## src/rtl/loader_pkg.sv

```systemverilog
// Shared definitions for the program loader: FSM state encoding, header field
// positions and the byte-lane count of a host word.
package loader_pkg;

    localparam int LANES  = 4;
    localparam int NI_MSB = 31;
    localparam int NI_LSB = 16;
    localparam int ND_MSB = 15;
    localparam int ND_LSB = 0;

    localparam logic [2:0] ST_IDLE       = 3'd0;
    localparam logic [2:0] ST_HEADER     = 3'd1;
    localparam logic [2:0] ST_INSTR      = 3'd2;
    localparam logic [2:0] ST_DATA_FETCH = 3'd3;
    localparam logic [2:0] ST_DATA_EMIT  = 3'd4;
    localparam logic [2:0] ST_CHECK      = 3'd5;
    localparam logic [2:0] ST_DONE       = 3'd6;
    localparam logic [2:0] ST_ERROR      = 3'd7;

    // Number of valid byte lanes in the next fetched word, given bytes still owed.
    function automatic logic [2:0] lane_fill(input logic [15:0] remaining);
        if (remaining >= 16'(LANES)) begin
            return 3'(LANES);
        end else begin
            return remaining[2:0];
        end
    endfunction

endpackage

```

## src/rtl/byte_unpacker.sv

```systemverilog
// Holds one fetched data word and hands out its valid byte lanes, lowest lane
// first; lanes beyond the fill count are never presented.
module byte_unpacker
    import loader_pkg::*;
(
    input  logic        clk,
    input  logic        rst,
    input  logic        clear_i,
    input  logic        load_i,
    input  logic [31:0] word_i,
    input  logic [2:0]  fill_i,
    input  logic        emit_i,
    output logic [7:0]  byte_o,
    output logic        last_o
);

    logic [31:0]              word_q, word_d;
    logic [$clog2(LANES)-1:0] lane_q, lane_d;
    logic [2:0]               rem_q,  rem_d;

    // Next-state for word register, lane index and remaining-byte count.
    always_comb begin
        word_d = word_q;
        lane_d = lane_q;
        rem_d  = rem_q;
        if (clear_i) begin
            word_d = 32'd0;
            lane_d = '0;
            rem_d  = 3'd0;
        end else if (load_i) begin
            word_d = word_i;
            lane_d = '0;
            rem_d  = fill_i;
        end else if (emit_i && (rem_q != 3'd0)) begin
            lane_d = lane_q + 1'b1;
            rem_d  = rem_q - 3'd1;
        end else begin
            rem_d  = rem_q;
        end
    end

    // Unpacker state registers.
    always_ff @(posedge clk or posedge rst) begin
        if (rst) begin
            word_q <= 32'd0;
            lane_q <= '0;
            rem_q  <= 3'd0;
        end else begin
            word_q <= word_d;
            lane_q <= lane_d;
            rem_q  <= rem_d;
        end
    end

    assign byte_o = word_q[8*lane_q +: 8];
    assign last_o = (rem_q == 3'd1);

endmodule

```

## src/rtl/program_loader.sv

```systemverilog
// Boot-time program loader: streams a header, NI instruction words and ND data
// bytes from a host into instruction/data memory write strobes.
// Define LOADER_CHECKSUM_EN to require a modulo-2^32 checksum trailer word.
module program_loader
    import loader_pkg::*;
#(
    parameter int IMEM_WORDS = 256,
    parameter int DMEM_BYTES = 1024
) (
    input  logic        clk,
    input  logic        rst,
    input  logic        start,
    input  logic        host_valid,
    input  logic [31:0] host_data,
    output logic        host_ready,
    output logic        instruction_load,
    output logic [31:0] instruction_store,
    output logic        data_load,
    output logic [7:0]  data_store,
    output logic        ready,
    output logic        busy,
    output logic        error
);

    logic [2:0]  state_q, state_d;
    logic [15:0] ni_q, ni_d, nd_q, nd_d;
    logic [15:0] icnt_q, icnt_d, dcnt_q, dcnt_d;
    logic        il_q, il_d, dl_q, dl_d;
    logic [31:0] is_q, is_d;
    logic [7:0]  ds_q, ds_d;
    logic        hr_q, hr_d, rdy_q, rdy_d, busy_q, busy_d, err_q, err_d;
`ifdef LOADER_CHECKSUM_EN
    logic [31:0] sum_q, sum_d;
`endif

    logic        xfer_s;
    logic [15:0] hdr_ni_s, hdr_nd_s;
    logic        too_big_s;
    logic        unp_clear_s, unp_load_s, unp_emit_s, unp_last_s;
    logic [7:0]  unp_byte_s;
    logic [2:0]  unp_fill_s;

    assign xfer_s     = host_valid && hr_q;
    assign hdr_ni_s   = host_data[NI_MSB:NI_LSB];
    assign hdr_nd_s   = host_data[ND_MSB:ND_LSB];
    assign too_big_s  = ({16'd0, hdr_ni_s} > 32'(IMEM_WORDS)) ||
                        ({16'd0, hdr_nd_s} > 32'(DMEM_BYTES));
    assign unp_fill_s = lane_fill(nd_q - dcnt_q);

    byte_unpacker u_unpacker (
        .clk     (clk),
        .rst     (rst),
        .clear_i (unp_clear_s),
        .load_i  (unp_load_s),
        .word_i  (host_data),
        .fill_i  (unp_fill_s),
        .emit_i  (unp_emit_s),
        .byte_o  (unp_byte_s),
        .last_o  (unp_last_s)
    );

    // Session FSM: next state, counters, strobes and unpacker control.
    always_comb begin
        state_d     = state_q;
        ni_d        = ni_q;
        nd_d        = nd_q;
        icnt_d      = icnt_q;
        dcnt_d      = dcnt_q;
        il_d        = 1'b0;
        is_d        = is_q;
        dl_d        = 1'b0;
        ds_d        = ds_q;
        unp_clear_s = 1'b0;
        unp_load_s  = 1'b0;
        unp_emit_s  = 1'b0;
`ifdef LOADER_CHECKSUM_EN
        sum_d       = sum_q;
`endif
        case (state_q)
            ST_IDLE, ST_DONE, ST_ERROR: begin
                if (start) begin
                    state_d     = ST_HEADER;
                    icnt_d      = 16'd0;
                    dcnt_d      = 16'd0;
                    unp_clear_s = 1'b1;
`ifdef LOADER_CHECKSUM_EN
                    sum_d       = 32'd0;
`endif
                end else begin
                    state_d = state_q;
                end
            end
            ST_HEADER: begin
                if (xfer_s) begin
                    ni_d = hdr_ni_s;
                    nd_d = hdr_nd_s;
`ifdef LOADER_CHECKSUM_EN
                    sum_d = host_data;
`endif
                    if (too_big_s) begin
                        state_d = ST_ERROR;
                    end else if (hdr_ni_s != 16'd0) begin
                        state_d = ST_INSTR;
                    end else if (hdr_nd_s != 16'd0) begin
                        state_d = ST_DATA_FETCH;
                    end else begin
                        state_d = ST_CHECK;
                    end
                end else begin
                    state_d = ST_HEADER;
                end
            end
            ST_INSTR: begin
                if (xfer_s) begin
                    il_d   = 1'b1;
                    is_d   = host_data;
                    icnt_d = icnt_q + 16'd1;
`ifdef LOADER_CHECKSUM_EN
                    sum_d  = sum_q + host_data;
`endif
                    if (icnt_d == ni_q) begin
                        state_d = (nd_q != 16'd0) ? ST_DATA_FETCH : ST_CHECK;
                    end else begin
                        state_d = ST_INSTR;
                    end
                end else begin
                    state_d = ST_INSTR;
                end
            end
            ST_DATA_FETCH: begin
                if (xfer_s) begin
                    unp_load_s = 1'b1;
                    state_d    = ST_DATA_EMIT;
`ifdef LOADER_CHECKSUM_EN
                    sum_d      = sum_q + host_data;
`endif
                end else begin
                    state_d = ST_DATA_FETCH;
                end
            end
            ST_DATA_EMIT: begin
                unp_emit_s = 1'b1;
                dl_d       = 1'b1;
                ds_d       = unp_byte_s;
                dcnt_d     = dcnt_q + 16'd1;
                // Stop on the byte count, not the word boundary, so spare lanes are dropped.
                if (dcnt_d == nd_q) begin
                    state_d = ST_CHECK;
                end else if (unp_last_s) begin
                    state_d = ST_DATA_FETCH;
                end else begin
                    state_d = ST_DATA_EMIT;
                end
            end
            ST_CHECK: begin
`ifdef LOADER_CHECKSUM_EN
                if (xfer_s) begin
                    state_d = (host_data == sum_q) ? ST_DONE : ST_ERROR;
                end else begin
                    state_d = ST_CHECK;
                end
`else
                state_d = ST_DONE;
`endif
            end
            default: begin
                state_d = ST_IDLE;
            end
        endcase
    end

    // Status outputs decoded from the next state so they are registered yet aligned with the state.
    always_comb begin
        rdy_d  = (state_d == ST_DONE);
        err_d  = (state_d == ST_ERROR);
        busy_d = (state_d == ST_HEADER) || (state_d == ST_INSTR) ||
                 (state_d == ST_DATA_FETCH) || (state_d == ST_DATA_EMIT) ||
                 (state_d == ST_CHECK);
`ifdef LOADER_CHECKSUM_EN
        hr_d   = (state_d == ST_HEADER) || (state_d == ST_INSTR) ||
                 (state_d == ST_DATA_FETCH) || (state_d == ST_CHECK);
`else
        hr_d   = (state_d == ST_HEADER) || (state_d == ST_INSTR) ||
                 (state_d == ST_DATA_FETCH);
`endif
    end

    // State, counter and output registers.
    always_ff @(posedge clk or posedge rst) begin
        if (rst) begin
            state_q <= ST_IDLE;
            ni_q    <= 16'd0;
            nd_q    <= 16'd0;
            icnt_q  <= 16'd0;
            dcnt_q  <= 16'd0;
            il_q    <= 1'b0;
            is_q    <= 32'd0;
            dl_q    <= 1'b0;
            ds_q    <= 8'd0;
            hr_q    <= 1'b0;
            rdy_q   <= 1'b0;
            busy_q  <= 1'b0;
            err_q   <= 1'b0;
`ifdef LOADER_CHECKSUM_EN
            sum_q   <= 32'd0;
`endif
        end else begin
            state_q <= state_d;
            ni_q    <= ni_d;
            nd_q    <= nd_d;
            icnt_q  <= icnt_d;
            dcnt_q  <= dcnt_d;
            il_q    <= il_d;
            is_q    <= is_d;
            dl_q    <= dl_d;
            ds_q    <= ds_d;
            hr_q    <= hr_d;
            rdy_q   <= rdy_d;
            busy_q  <= busy_d;
            err_q   <= err_d;
`ifdef LOADER_CHECKSUM_EN
            sum_q   <= sum_d;
`endif
        end
    end

    assign host_ready        = hr_q;
    assign instruction_load  = il_q;
    assign instruction_store = is_q;
    assign data_load         = dl_q;
    assign data_store        = ds_q;
    assign ready             = rdy_q;
    assign busy              = busy_q;
    assign error             = err_q;

endmodule

```

## config.mk

```make
export PLATFORM = asap7
export DESIGN_NAME = program_loader
export DESIGN_NICKNAME = d
export VERILOG_FILES = /design/src/rtl/loader_pkg.sv /design/src/rtl/byte_unpacker.sv /design/src/rtl/program_loader.sv
export SDC_FILE = /design/constraint.sdc
export NUM_CORES = 1
export LEC_CHECK = 0
export BUFFER_PORTS_ARGS = -buffer_cell BUFx2_ASAP7_75t_R
export CAP_MARGIN = 20
export CORE_MARGIN = 0.5
export CORE_UTILIZATION = 41
export CORNER = TC
export DETAILED_ROUTE_END_ITERATION = 10
export SLEW_MARGIN = 25
export SYNTH_ARGS = -nofsm -noshare
export SYNTH_HDL_FRONTEND = slang
export SYNTH_SLANG_ARGS = --single-unit
```

## constraint.sdc

```tcl
# times in ps, capacitances in fF
create_clock -name clk -period 1098 [get_ports clk]
set_input_delay 274.5 -clock clk [delete_from_list [all_inputs] [get_ports clk]]
set_output_delay 274.5 -clock clk [all_outputs]
set_load 0.5 [all_outputs]
```

==> results.md, run 1 <==
* Vias in the first global route at 8498
* Die width at around 19 um
* # clock sinks at 150
* Clock Power Share at 17.3%
* Clock transition at path regs at roughly 17 ps
* Syn avg cell area at 0.1399 um2
* Root Driver: BUFx4
* Post-synth top flop: DFFASRHQNx1
* Final ANT Viol Nets at 0
* R2R Setup Slk at 542 ps
* M2 wire length at roughly 1.2 mm
* Post-synthesis cell count at between 900 and 1000
* M3 Wirelength at 1.464 mm
* Cell variety after synth at 43
* Run status: finished clean
* Clock Skews at roughly 6.1 ps
* Multi-input gate area at 68.39 um2
* CP Capture Type: register
* # nets final at 1196
* Max Cap Viol at 0
* Worst Max-Slew Pin Slew at between 200 and 300 ps
* Rows at 67
* Sw frac at between 30% and 40%
* Initial Util at 41.35%
* Hold worst-path end: data_store[1]$_DFFE_PP0P_
* WP data arrival at 658 ps
* Routed WL per cell at between 2 and 2.5 um
* DR vias at 9805
* Async set-or-reset flop fraction in the synthesized netlist at 100.0%
* Final Max Tran Viols at 0
* Highest clock rate at 1673 MHz
* Routed wl M4 at ~200 um
* Total of fill cells in the finished design at 1727
* Cell internal pwr at 0.5163 mW
* Fin. Hold Viols at 0
* Seq cells post-synth at 150
* Sequential share of the synthesized area at 42.02%
* Worst hold stages at 1
* Worst vdd ir at 0.001517 V
* Tmin final at about 600 ps
* Largest net degree at the start of global routing at 83
* Synth-to-Final Area Change at 12.63%
* CTS tree: built
* IO Count at 82
* Chip Height at 19.17 um
* First-pass GRT wire length at 4.574 mm
* Comb pwr share at a little under half
* Worst r2r path cells at 10
* Input/output buffers at 81
* Total wire length at about 3.0 mm
* Switching pwr at 0.3057 mW
* Total power at 0.8220 mW
* Worst R2R End: busy$_DFF_PP0_
* Mapped cell area at 135.3 um2
* Synth top cells by count: DFFASRHQNx1, INVx1, NAND2x1
* Share of cells above drive strength 1 at roughly a third
* Die area at 367.4 um2
* Final setup viols at 0
* Ranking of synthesized cells by area: DFFASRHQNx1, OA21x2, XNOR2x2
* Synth area leader: DFFASRHQNx1
* Area share of the largest cell type after synthesis at a little over two fifths
* Clock latency on the worst-skew pair at ~86 ps
* Grt ovf at 0
* Static leakage power at 108.1 nW
* PwrDens at 5394 nW/um2
* Final Hold Slack at 58.08 ps
* CP Max Fanout at 65
* Ant diodes at 0
* Post-CTS sizing at 0
* Setup CP Type: input port to register
* Cts bufs inserted at 17
* Yosys warning count at 1
* Hold path start: data_store[1]$_DFFE_PP0P_
* Post-CTS setup repair buffer count at 0
* H-tree levels at 4
* Req. time, crit path at 1158 ps
* CTS Buffer Depth at 2
* Vias/cell at 7.508
* Hold Path Class: register to register
* DRT iter0 DRCs at 156
* Register area at 56.86 um2
* DRC Markers at 0
* Relative slew slack at a little under a fifth
* First-pass DRT Iterations at 4
* GPL Wtd Cong at roughly 0.57
* FF-to-FF Start: dcnt_q[1]$_DFFE_PP0P_
* Core Area at 327.2 um2
* Unrepaired setup endpoints after global routing: no
* HPWL Detailed at 2.046 mm
* Hold-fix buffers at CTS at 0
* Gr usage total at about a tenth
* Startpoint Class: input port
* Count leader, synth: DFFASRHQNx1
* Final period utilization at 54.44%
* Post-route setup TNS at 0 ps
* Seq pwr share at a little over a third
==> power by group through the flow <==
stage / Sequential, mW / Combinational, mW / Clock, mW
floorplan: 0.270 / 0.347 / 0
global placement: 0.296 / 0.382 / 0
detailed placement: 0.296 / 0.385 / 0
CTS: 0.293 / 0.387 / 0.144
global route: 0.298 / 0.405 / 0.149
finish: 0.293 / 0.386 / 0.143
==> placed cells by master, fill, tap and decap left out, types with 10 or more instances in the layout <==
master / instances
OA211x2: 66
OR3x1: 55
BUFx10: 16
XNOR2x2: 52
NAND2x1: 93
INVx1: 112
BUFx2: 85
AOI21x1: 18
AO21x1: 46
NOR2x1: 16
OA21x2: 85
OR4x1: 17
AND2x2: 26
TIEHIx1: 150
OR2x2: 26
XOR2x2: 16
OAI21x1: 28
DFFASRHQNx1: 150
OR5x1: 10
AND4x1: 17
AND3x1: 23
==> logic make-up after synthesis <==
family	Yosys count	share of synthesized area, %
simple gates	290	19.62
compound gates	266	21.71
flops	150	42.02
other cells	1	0.03232
buf+inv	181	7.402
xor+xnor	69	8.189
fa+ha+maj	10	1.024
==> metal layers <==
layer / part of all wire, % / GRT usage [%] / up-vias
M7: 0 / 0 / -
M3: 49 / 19.49 / 460
M1: - / - / 3527
M4: 6.6 / 1.833 / 70
M5: 1.6 / 1.751 / 0
M2: 42 / 25.32 / 5748
M6: 0 / 0 / 0
==> final cells by class <==
| class | instances | share of cell area, % |
|---|---|---|
| Sequential cell | 150 | 37.31 |
| Multi-Input combinational cell | 635 | 44.88 |
| Inverter | 116 | 3.387 |
| Clock buffer | 22 | 2.516 |
| Clock inverter | 10 | 0.5931 |
| Tap cell | 134 | 2.564 |
| Tie cell | 150 | 4.305 |
| Timing Repair Buffer | 89 | 4.448 |
==> critical path, cell delays in order <==
cell and delay [ps]:
BUFx2 19, NAND2x1 11, BUFx3 52, OR2x2 40, OR3x1 17, BUFx3 78, OA222x2 62, OA211x2 34
OA22x2 31, OA31x2 29
==> how the worst max path moves through the flow <==
stage	to	from	slack, ps
final	busy$_DFF_PP0_	host_valid	500
after global routing	busy$_DFF_PP0_	host_valid	492
after CTS	busy$_DFF_PP0_	host_valid	493
after detailed placement	busy$_DFF_PP0_	host_valid	413
after global placement	busy$_DFF_PP0_	host_valid	418
after floorplan	busy$_DFF_PP0_	rst	417
==> metrics by stage <==
step                cells  utilization [%]  area (um2)  worst slack, ps
CTS                  1306            46.57       152.4            493.5
floorplan            1116                -       141.8            416.8
global placement     1272            45.03       147.4            418.0
global route         1306            46.57       152.4            492.2
finish               1306            46.57       152.4            500.2
detailed placement   1274            45.12       147.7            413.2
==> sequential cells by signal, summed over array words and instances, names as in the netlist <==
register           cells
ni_q                  16
u_unpacker.lane_q      2
icnt_q                16
host_ready             1
state_q                3
instruction_store     32
u_unpacker.word_q     32
instruction_load       1
error                  1
dcnt_q                16
u_unpacker.rem_q       3
data_store             8
data_load              1
nd_q                  16
ready                  1
busy                   1
Note: power is estimated with default switching activity, not from simulation.
==> run 2, diff against run 1 <==
--- a/config.mk
+++ b/config.mk
@@ -5,6 +5,7 @@
 export SDC_FILE = /design/constraint.sdc
 export NUM_CORES = 1
 export LEC_CHECK = 0
+export ABC_AREA = 1
 export BUFFER_PORTS_ARGS = -buffer_cell BUFx2_ASAP7_75t_R
 export CAP_MARGIN = 20
 export CORE_MARGIN = 0.5
==> constraint.sdc (replaced) <==
# times in ps, capacitances in fF
create_clock -name clk -period 572 [get_ports clk]
set_input_delay 143 -clock clk [delete_from_list [all_inputs] [get_ports clk]]
set_output_delay 143 -clock clk [all_outputs]
set_load 0.5 [all_outputs]
==> run 2 against run 1 <==
  * Count of clock-buffer cells in the layout is 1 higher
  * Final cell count is 18% higher
  * Sequential share of layout area is 3.6 points lower
==> results.md, run 2 <==
* DRT iter0 DRCs at 225
* GPL Wtd Cong at between 0.5 and 0.6
* CP Capture Type: register
* Core Area at 360.3 um2
* Top cell by count, worst path: NOR2x1
* Seq cells post-synth at 150
* HPWL Detailed at 2.506 mm
* Mapped cell area at between 150 and 200 um2
* Cell internal pwr at 0.9944 mW
* Unrepaired setup endpoints after global routing: no
* Yosys warning count at 1
* Run status: finished clean
* Clock latency on the worst-skew pair at between 80 and 90 ps
* Highest clock rate at around 2200 MHz
* DRC Markers at 0
* Crit-path cells: NOR2x2 -> NAND2x2 -> NOR2x2 -> AOI21x1 -> NOR3x1 -> NOR2x1 -> INVx1 -> NOR2x1 -> AND3x1 -> NAND3x2 -> NAND2x2 -> NOR2x1 -> NOR3x1
* Post-CTS sizing at 0
* Vias in the first global route at 9840
* Post-CTS setup repair buffer count at 0
* Seq pwr share at 29.6%
* Post-synth top flop: DFFASRHQNx1
* Share of cells above drive strength 1 at 19.36%
* CP Max Fanout at 11
* # clock sinks at 150
* CP max stage delay at 94 ps
* Final period utilization at 80.34%
* Comb pwr share at 54.1%
* Req. time, crit path at approximately 640 ps
* Most frequent cells in the layout: INVx1, DFFASRHQNx1, TIEHIx1
* Startpoint Class: register
* Root Driver: BUFx4
* Sw frac at between 40% and 50%
* Static leakage power at 111.7 nW
* Gr usage total at roughly a tenth
* Worst slack at placement at 111.2 ps
* Worst r2r path cells at 13
* Count leader, synth: INVx1
* Routed WL per cell at around 2.2 um
* Total wire length at between 3 and 4 mm
* Die area at 406.0 um2
* Max Cap Viol at 0
* Tmin final at 459.6 ps
* Die width at approximately 20 um
* Area share of the largest cell type after synthesis at 37.82%
* Final Max Tran Viols at 0
* Clock transition at path regs at 18 ps
* Total power at 1.749 mW
* Chip Height at 20.15 um
* Syn avg cell area at 0.1274 um2
* CTS tree: built
* Vias/cell at 7.119
* IO Count at 82
* Clock Power Share at between 15 and 20%
* Hold-fix buffers at CTS at 0
* Setup CP Type: register to register
* Rows at 70
* Synth top cells by count: INVx1, DFFASRHQNx1, NOR2x1
* Cell variety after synth at 35
* Largest net degree at the start of global routing at 101
* Ant diodes at 0
* Sequential share of the synthesized area at 37.82%
* CTS Buffer Depth at 2
* Synth area leader: DFFASRHQNx1
* First-pass DRT Iterations at 4
* First-pass GRT wire length at 5.223 mm
* Fin. Hold Viols at 0
* Worst hold stages at 2
* Hold Path Class: register to register
* H-tree levels at 4
* Grt ovf at 0
* Relative slew slack at a little over 40%
* Final setup viols at 0
* Final setup margin at 112.4 ps
* Cts bufs inserted at 17
* Post-synthesis cell count at roughly 1200
* Async set-or-reset flop fraction in the synthesized netlist at 100.0%
* Worst Max-Slew Pin Slew at 189.2 ps
* Post-route setup TNS at 0 ps
* Final ANT Viol Nets at 0
* DR vias at 10960
* Initial Util at about two fifths
* WP data arrival at 524 ps
* Commonest non-fill, non-tap cell in the layout: INVx1
* Ranking of synthesized cells by area: DFFASRHQNx1, NOR2x1, INVx1
* PwrDens at roughly 10000 nW/um2
* Clock Skews at just under 6 ps
* Input/output buffers at 81
* # nets final at about 1400
* Switching pwr at 0.7541 mW
* Synth-to-Final Area Change at 12.20%
* Critical-path top delay cell: DFFASRHQNx1
* Worst vdd ir at 0.003263 V
-- run 2: power by group through the flow --
stage / Combinational (mW) / Sequential, mW / Clock [mW]
final: 0.946 / 0.518 / 0.285
after global routing: 0.997 / 0.525 / 0.296
after CTS: 0.949 / 0.517 / 0.288
after detailed placement: 0.947 / 0.523 / 0
after global placement: 0.942 / 0.523 / 0
after floorplan: 0.839 / 0.490 / 0
-- run 2: worst max-delay path: cells and delay by family, from the launching register on --
family          cells  cell delay [ps]
buf+inv             1               13
simple gates       11              297
compound gates      1               26
flops               1               94
-- run 2: area by class of cell --
class,instances,area (um2)
tie,150,6.561
sequential,150,56.86
timing repair buffer,90,6.809
tap,140,4.082
clock inverter,9,0.8165
inverter,225,9.914
clock buffer,23,4.170
multi-input combinational,753,79.48
fill,1917,191.6
-- run 2: cell families after synthesis --
family,Yosys count,synth area share (%)
AOI/OAI and AO/OA,291,20.27
xor gates and xnor gates,52,5.547
adders and majority gates,2,0.2230
buffers and inverters,276,9.290
DFF,150,37.82
other,1,0.02909
and+or+nand+nor,408,26.82
-- run 2: through the flow --
stage / utilization [%] / std cells / hold slack [ps] / area [um2]
2_1_floorplan: - / 1329 / 65.55 / 156.9
3_3_place_gp: 45.44 / 1508 / 66.74 / 163.7
3_5_place_dp: 45.44 / 1508 / 67.06 / 163.7
4_1_cts: 46.82 / 1540 / 66.86 / 168.7
5_1_grt: 46.82 / 1540 / 68.78 / 168.7
6_report: 46.82 / 1540 / 66.85 / 168.7
-- run 2: path summary, 6_finish.rpt --
kind                                                   startpoint                                end  slack, ps
worst max-delay path                        icnt_q[0]$_DFFE_PP0P_                    error$_DFF_PP0_        112
worst min-delay path            u_unpacker.word_q[14]$_DFFE_PP0P_  u_unpacker.word_q[14]$_DFFE_PP0P_         67
worst max register to register              icnt_q[0]$_DFFE_PP0P_                    error$_DFF_PP0_        112
worst min register to register  u_unpacker.word_q[14]$_DFFE_PP0P_  u_unpacker.word_q[14]$_DFFE_PP0P_         67
max in group asynchronous                                     rst               ni_q[11]$_DFFE_PP0P_        354
min in group asynchronous                                     rst             icnt_q[14]$_DFFE_PP0P_         77
-- run 2: metal layers --
metal,track usage (%),vias up,routed length [um]
M7,0,-,0
M6,0,0,0
M5,1.668,2,46
M4,1.903,64,283
M3,20.36,562,1676
M2,25.88,6228,1383
M1,-,4107,-
